### config.mk
export PLATFORM = asap7
export DESIGN_NAME = mmio_aic
export DESIGN_NICKNAME = d
export VERILOG_FILES = /design/src/rtl/aic_pkg.sv /design/src/rtl/aic_prio.sv /design/src/rtl/mmio_aic.sv
export SDC_FILE = /design/constraint.sdc
export NUM_CORES = 2
export LEC_CHECK = 0
export BUFFER_PORTS_ARGS = -buffer_cell BUFx2_ASAP7_75t_R
export CAP_MARGIN = 20
export CORE_ASPECT_RATIO = 1.25
export CORE_UTILIZATION = 50
export CORNER = BC
export DETAILED_ROUTE_END_ITERATION = 10
export GPL_ROUTABILITY_DRIVEN = 1
export GPL_TIMING_DRIVEN = 1
export PLACE_DENSITY = 0.8
export SYNTH_ARGS = -nofsm -noshare
export SYNTH_HDL_FRONTEND = slang
export SYNTH_HIERARCHICAL = 1
export SYNTH_MINIMUM_KEEP_SIZE = 0
export SYNTH_SLANG_ARGS = --single-unit
### constraint.sdc
# times in ps, capacitances in fF
create_clock -name clk -period 2860 [get_ports clk]
set_clock_uncertainty 20 [all_clocks]
set_input_delay 429 -clock clk [delete_from_list [all_inputs] [get_ports clk]]
set_output_delay 429 -clock clk [all_outputs]
set_load 5 [all_outputs]
### src/rtl/aic_pkg.sv
// Shared definitions for the MMIO interrupt controller: AICT register offsets and FSM states.
package aic_pkg;

  localparam int unsigned OFF_BASE    = 0;
  localparam int unsigned OFF_ENABLE  = 4;
  localparam int unsigned OFF_PENDING = 8;
  localparam int unsigned OFF_EOI     = 12;
  localparam int unsigned OFF_HANDLER = 16;

  typedef enum logic [1:0] {
    IDLE    = 2'd0,
    REQ     = 2'd1,
    SERVICE = 2'd2
  } aic_state_e;

  // Size in bytes of the AICT window for a given line count.
  function automatic int unsigned win_bytes(input int unsigned nirq);
    return OFF_HANDLER + 4 * nirq;
  endfunction

endpackage

### src/rtl/aic_prio.sv
// Lowest-index-wins priority encoder over the eligible interrupt lines.
module aic_prio
  import aic_pkg::*;
#(
  parameter int unsigned NIRQ  = 24,
  parameter int unsigned VEC_W = $clog2(NIRQ)
) (
  input  logic [NIRQ-1:0]  req,
  output logic [VEC_W-1:0] vec,
  output logic             any
);

  always_comb begin
    vec = '0;
    any = |req;
    for (int i = int'(NIRQ) - 1; i >= 0; i--) begin
      if (req[i]) vec = VEC_W'(i);
    end
  end

endmodule

### src/rtl/mmio_aic.sv
// MMIO front end: decodes the relocatable AICT window, passes other accesses to SRAM,
// and runs an N-line edge-captured interrupt controller with an in-service handshake.
module mmio_aic
  import aic_pkg::*;
#(
  parameter int unsigned NIRQ     = 24,
  parameter logic [31:0] BASE_RST = 32'h0000_FF00
) (
  input  logic                      clk,
  input  logic                      reset,
  input  logic                      valid,
  output logic                      ready,
  input  logic [31:0]               addr,
  input  logic [31:0]               dtw,
  output logic [31:0]               dtr,
  input  logic                      rw,
  output logic                      sval,
  input  logic                      srdy,
  output logic [31:0]               saddr,
  output logic [31:0]               sdtw,
  input  logic [31:0]               sdtr,
  output logic                      srw,
  input  logic [NIRQ-1:0]           interrupts,
  input  logic                      iack,
  output logic [31:0]               handler,
  output logic                      intrq,
  output logic [$clog2(NIRQ)-1:0]   vec,
  output logic                      nmi
);

  localparam int unsigned VEC_W     = $clog2(NIRQ);
  localparam logic [31:0] WIN_BYTES = 32'(win_bytes(NIRQ));

  logic [31:0]      base_q, base_d, dtr_q, dtr_d, handler_q, handler_d;
  logic [NIRQ-1:0]  enable_q, enable_d, pend_q, pend_d, irq_prev_q;
  logic [31:0]      hand_q [NIRQ];
  logic [31:0]      hand_d [NIRQ];
  logic             ready_q, ready_d, intrq_q, intrq_d, nmi_q, nmi_d;
  logic [VEC_W-1:0] vec_q, vec_d, prio_vec_c;
  aic_state_e       state_q, state_d;

  logic [31:0]      off_c, offw_c, rdata_c;
  logic [NIRQ-1:0]  rise_c, eligible_c, clr_c;
  logic             win_hit_c, in_win_c, acc_c, wr_c, eoi_c, prio_any_c;

  // Window decode against the current base; the access in its ready cycle stays on the window side.
  assign off_c     = addr - base_q;
  assign offw_c    = {off_c[31:2], 2'b00};
  assign win_hit_c = (addr >= base_q) && (off_c < WIN_BYTES);
  assign in_win_c  = win_hit_c | ready_q;
  assign acc_c     = valid & win_hit_c & ~ready_q;
  assign wr_c      = acc_c & rw;

  assign sval  = valid & ~in_win_c;
  assign saddr = addr;
  assign sdtw  = dtw;
  assign srw   = rw;
  assign ready = in_win_c ? ready_q : srdy;
  assign dtr   = in_win_c ? dtr_q : sdtr;

  assign rise_c     = interrupts & ~irq_prev_q;
  assign eligible_c = pend_q & (enable_q | NIRQ'(1));

  assign handler = handler_q;
  assign intrq   = intrq_q;
  assign vec     = vec_q;
  assign nmi     = nmi_q;

  aic_prio #(.NIRQ(NIRQ), .VEC_W(VEC_W)) u_prio (
    .req (eligible_c),
    .vec (prio_vec_c),
    .any (prio_any_c)
  );

  // Register read mux.
  always_comb begin
    rdata_c = '0;
    if (offw_c == 32'(OFF_BASE))    rdata_c = base_q;
    if (offw_c == 32'(OFF_ENABLE))  rdata_c = 32'(enable_q | NIRQ'(1));
    if (offw_c == 32'(OFF_PENDING)) rdata_c = 32'(pend_q);
    if (offw_c == 32'(OFF_EOI))     rdata_c = 32'(state_q);
    for (int unsigned i = 0; i < NIRQ; i++) begin
      if (offw_c == 32'(OFF_HANDLER + 4 * i)) rdata_c = hand_q[i];
    end
  end

  // Register writes and the request/service FSM.
  always_comb begin
    base_d    = base_q;
    enable_d  = enable_q;
    hand_d    = hand_q;
    dtr_d     = dtr_q;
    ready_d   = acc_c;
    state_d   = state_q;
    vec_d     = vec_q;
    handler_d = handler_q;
    nmi_d     = nmi_q;
    intrq_d   = intrq_q;
    clr_c     = '0;
    eoi_c     = 1'b0;

    if (acc_c && !rw) dtr_d = rdata_c;
    if (wr_c) begin
      if (offw_c == 32'(OFF_BASE))    base_d   = {dtw[31:2], 2'b00};
      if (offw_c == 32'(OFF_ENABLE))  enable_d = dtw[NIRQ-1:0] & ~NIRQ'(1);
      if (offw_c == 32'(OFF_PENDING)) clr_c    = dtw[NIRQ-1:0];
      if (offw_c == 32'(OFF_EOI))     eoi_c    = 1'b1;
      for (int unsigned i = 0; i < NIRQ; i++) begin
        if (offw_c == 32'(OFF_HANDLER + 4 * i)) hand_d[i] = dtw;
      end
    end

    case (state_q)
      IDLE: begin
        if (prio_any_c) begin
          state_d   = REQ;
          intrq_d   = 1'b1;
          vec_d     = prio_vec_c;
          handler_d = hand_q[prio_vec_c];
          nmi_d     = (prio_vec_c == '0);
        end
      end
      REQ: begin
        if (!eligible_c[vec_q]) begin
          state_d = IDLE;
          intrq_d = 1'b0;
        end else if (iack) begin
          state_d      = SERVICE;
          intrq_d      = 1'b0;
          clr_c[vec_q] = 1'b1;
        end
      end
      SERVICE: begin
        // A pending NMI preempts a normal handler; there is no nesting stack.
        if (eoi_c) begin
          state_d = IDLE;
        end else if (pend_q[0] && vec_q != '0) begin
          state_d   = REQ;
          intrq_d   = 1'b1;
          vec_d     = '0;
          handler_d = hand_q[0];
          nmi_d     = 1'b1;
        end
      end
      default: begin
        state_d = IDLE;
        intrq_d = 1'b0;
      end
    endcase

    pend_d = (pend_q & ~clr_c) | rise_c;
  end

  always_ff @(posedge clk or posedge reset) begin
    if (reset) begin
      base_q     <= BASE_RST;
      enable_q   <= '0;
      pend_q     <= '0;
      irq_prev_q <= '0;
      hand_q     <= '{default: '0};
      dtr_q      <= '0;
      ready_q    <= 1'b0;
      state_q    <= IDLE;
      vec_q      <= '0;
      handler_q  <= '0;
      nmi_q      <= 1'b0;
      intrq_q    <= 1'b0;
    end else begin
      base_q     <= base_d;
      enable_q   <= enable_d;
      pend_q     <= pend_d;
      irq_prev_q <= interrupts;
      hand_q     <= hand_d;
      dtr_q      <= dtr_d;
      ready_q    <= ready_d;
      state_q    <= state_d;
      vec_q      <= vec_d;
      handler_q  <= handler_d;
      nmi_q      <= nmi_d;
      intrq_q    <= intrq_d;
    end
  end

endmodule

==> metrics.txt <==
post-synth cell types=53; port bufs=259; I/O pins=264; Worst Hold Class=register to register; most common cell in the netlist=DFFASRHQNx1; Setup crit end kind=primary output; failing checks=max-slew violations; Place WS=roughly 1400 ps; Initial Util=50.4%; pwr dens=1260 nW/um^2; Num CTS Buffers=45; Worst-path clk slew=15 ps; max_cap viols=0; final slew viol count=174; final setup TNS=0 ps; Final Cell Area=950 sq um; worst r2r dst=hand_q[8]; root buffer selected by CTS=BUFx16f; hold path endpoint=pend_q[9]; Pleak=599 nW; Die ar.=1980 sq um; setup bufs post-CTS=0; worst slew pin tran=480 ps; DP Wirelength=20.0 mm; Fin Hold WS=between 15 and 20 ps; DRT Pass-1 Iters=5; synth cell count leaders=DFFASRHQNx1, OA21x2, NAND2x1, BUFx2, AO21x1; Synth area leaders=DFFASRHQNx1, OA21x2, NAND2x1; Worst EP required=~2400 ps; M2 usage=about 37%; vias in the first global route=62,918; kind of critical path=input pin to primary output; Routed Antenna Nets=0; Hold Path Depth=1; Tmin final=between 1000 and 1500 ps; CTS H-tree depth=2; CTS tree=built; row count=175; R2R Path Start=base_q[3]; RSZ-0062 raised after global routing=false; M3 usage=36.8%; clock latency on the worst-skew pair=77 ps; Die Ht=49.5 microns; R2R setup slack=2051 ps; Tot GR Track Use=18.3%; CTS sink cnt=about 940; number of DRC markers in iteration 0=about 2,700; RD Place Congestion=0.659; period utilization=50.6%; critical path peak fanout=38; Final Hold Vio Count=0; WL/cell=4.13 microns; GR peak layer=M2; startpoint types=input pin; status=finished with violations; DP Area=924 sq um; Max Freq=between 600 and 700 MHz; Top FF cell, synth=DFFASRHQNx1; final WL=31.8 mm; register area share after synthesis=39.6%; reg2reg path depth=18; first-pass GRT wire length=between 40 and 50 mm; maximum vdd drop=1.52 mV; hold_sp=irq_prev_q[9]; relative slew slack=-50.0%; post-synth top area cell=DFFASRHQNx1; number of diodes=0; Worst Setup Slack, final=1411 ps; flops & latches, synth=943; Synth Instances=6,613; FILL cells=8,688; Max clock buf depth=3; Hold Buf Count CTS=0; share of cells above drive strength 1=31.9%; yosys synthesis warning count=33; Syn Area/Cell=0.137 sq um; Nets=7,364; Yosys top cell area share=39.6%; Post-route DRC=0; Post-synth ARST share=100%; synthesized area=904 sq um; final setup violation count=0; CP arrival=1000 ps; layout overhead on the synthesized area=5.14%; vias=76,203; Gates resized, CTS repair=0; vias per cell=9.88; grt total ovfl=0; M4 global-route usage=8.47%; largest net degree at the start of global routing=126; die width=40.0 microns; Core Area=1790 sq um
==> logic make-up after synthesis <==
kind of cell	Yosys count	share of synthesized area, %
AND/OR/NAND/NOR	2045	20.8
XOR/XNOR	71	1.27
other	1	0.00484
flip-flops	943	39.6
adder cells (fa/ha/maj)	15	0.226
buffers and inverters	1160	8.97
AO/OA/AOI/OAI	2378	29.1
==> final cells by class <==
class	instances	area, sq um	share of cell area, %
repair buffers	353	28.8	3.03
well taps	438	12.8	1.34
tie cells	943	41.2	4.34
clock inverters	16	2.19	0.230
flip-flops and latches	943	357	37.6
multi-input cells	4509	466	49.0
inverters	442	19.5	2.05
clock buffers	65	22.3	2.34
==> through the flow <==
| step | total power (W) | std cells | util, % |
|---|---|---|---|
| detailed placement | 0.000775 | 7624 | 51.5 |
| global placement | 0.000772 | 7623 | 51.5 |
| CTS | 0.00118 | 7705 | 52.9 |
| floorplan | 0.000737 | 7555 | - |
| global route | 0.00121 | 7709 | 53.0 |
| finish | 0.00120 | 7709 | 53.0 |
==> cell usage in the layout, fill, tap and decap left out, types with 69 or more instances in the layout <==
master / netlist / layout
NAND2x1: 901 / 898
AO221x1: 84 / 84
AND4x1: 123 / 123
OR5x1: 70 / 69
OAI21x1: 95 / 95
OA21x2: 930 / 930
AO21x1: 551 / 551
BUFx2: 559 / 265
TIEHIx1: 1 / 943
OA22x2: 83 / 83
OR4x1: 190 / 190
OA211x2: 391 / 391
NOR2x1: 106 / 105
AND3x1: 96 / 96
INVx1: 441 / 437
BUFx3: 91 / 78
DFFASRHQNx1: 943 / 943
OR3x1: 180 / 180
OR2x2: 91 / 91
AND2x2: 209 / 209
==> how the worst max path moves through the flow <==
stage / slack, ps / cells past startpoint / endpoint / startpoint
6_report: 1411 / 17 / dtr[26] / addr[2]
5_1_grt: 1410 / 17 / dtr[26] / addr[3]
4_1_cts: 1434 / 17 / dtr[26] / addr[3]
3_5_place_dp: 1434 / 17 / dtr[26] / addr[3]
3_3_place_gp: 1445 / 17 / dtr[23] / addr[3]
2_1_floorplan: 1184 / 1 / base_q[10] / reset
==> critical path, cell delays in order <==
cell and delay [ps]:
BUFx2 16, NOR2x1 12, FAx1 28, MAJx2 23, MAJx2 21, AO221x1 36, AO21x1 33, AND4x1 32
OR3x1 16, AOI211x1 65, AND2x2 63, AND3x1 29, NOR2x2 41, BUFx3 46, NOR2x1 19, AO21x1 19
BUFx2 20
==> flip-flops by register name, indices dropped and copies added, names as in the netlist, 2 cells and up <==
signal	cells
vec	5
handler	32
dtr_q	32
enable_q	23
base_q	30
irq_prev_q	24
hand_q	768
pend_q	24
state_q	2
==> where the power goes <==
group,internal (W),switching [W]
Sequential,0.000404,0.00000513
Clock,0.000235,0.000184
Combinational,0.000135,0.000234
==> layer usage <==
metal | wire length, microns | vias up
M1 | - | 23701
M2 | 7600 | 40573
M3 | 15000 | 10253
M4 | 6720 | 1513
M5 | 2310 | 137
M6 | 138 | 26
M7 | 78 | -
(Power assumes the default switching activity.)
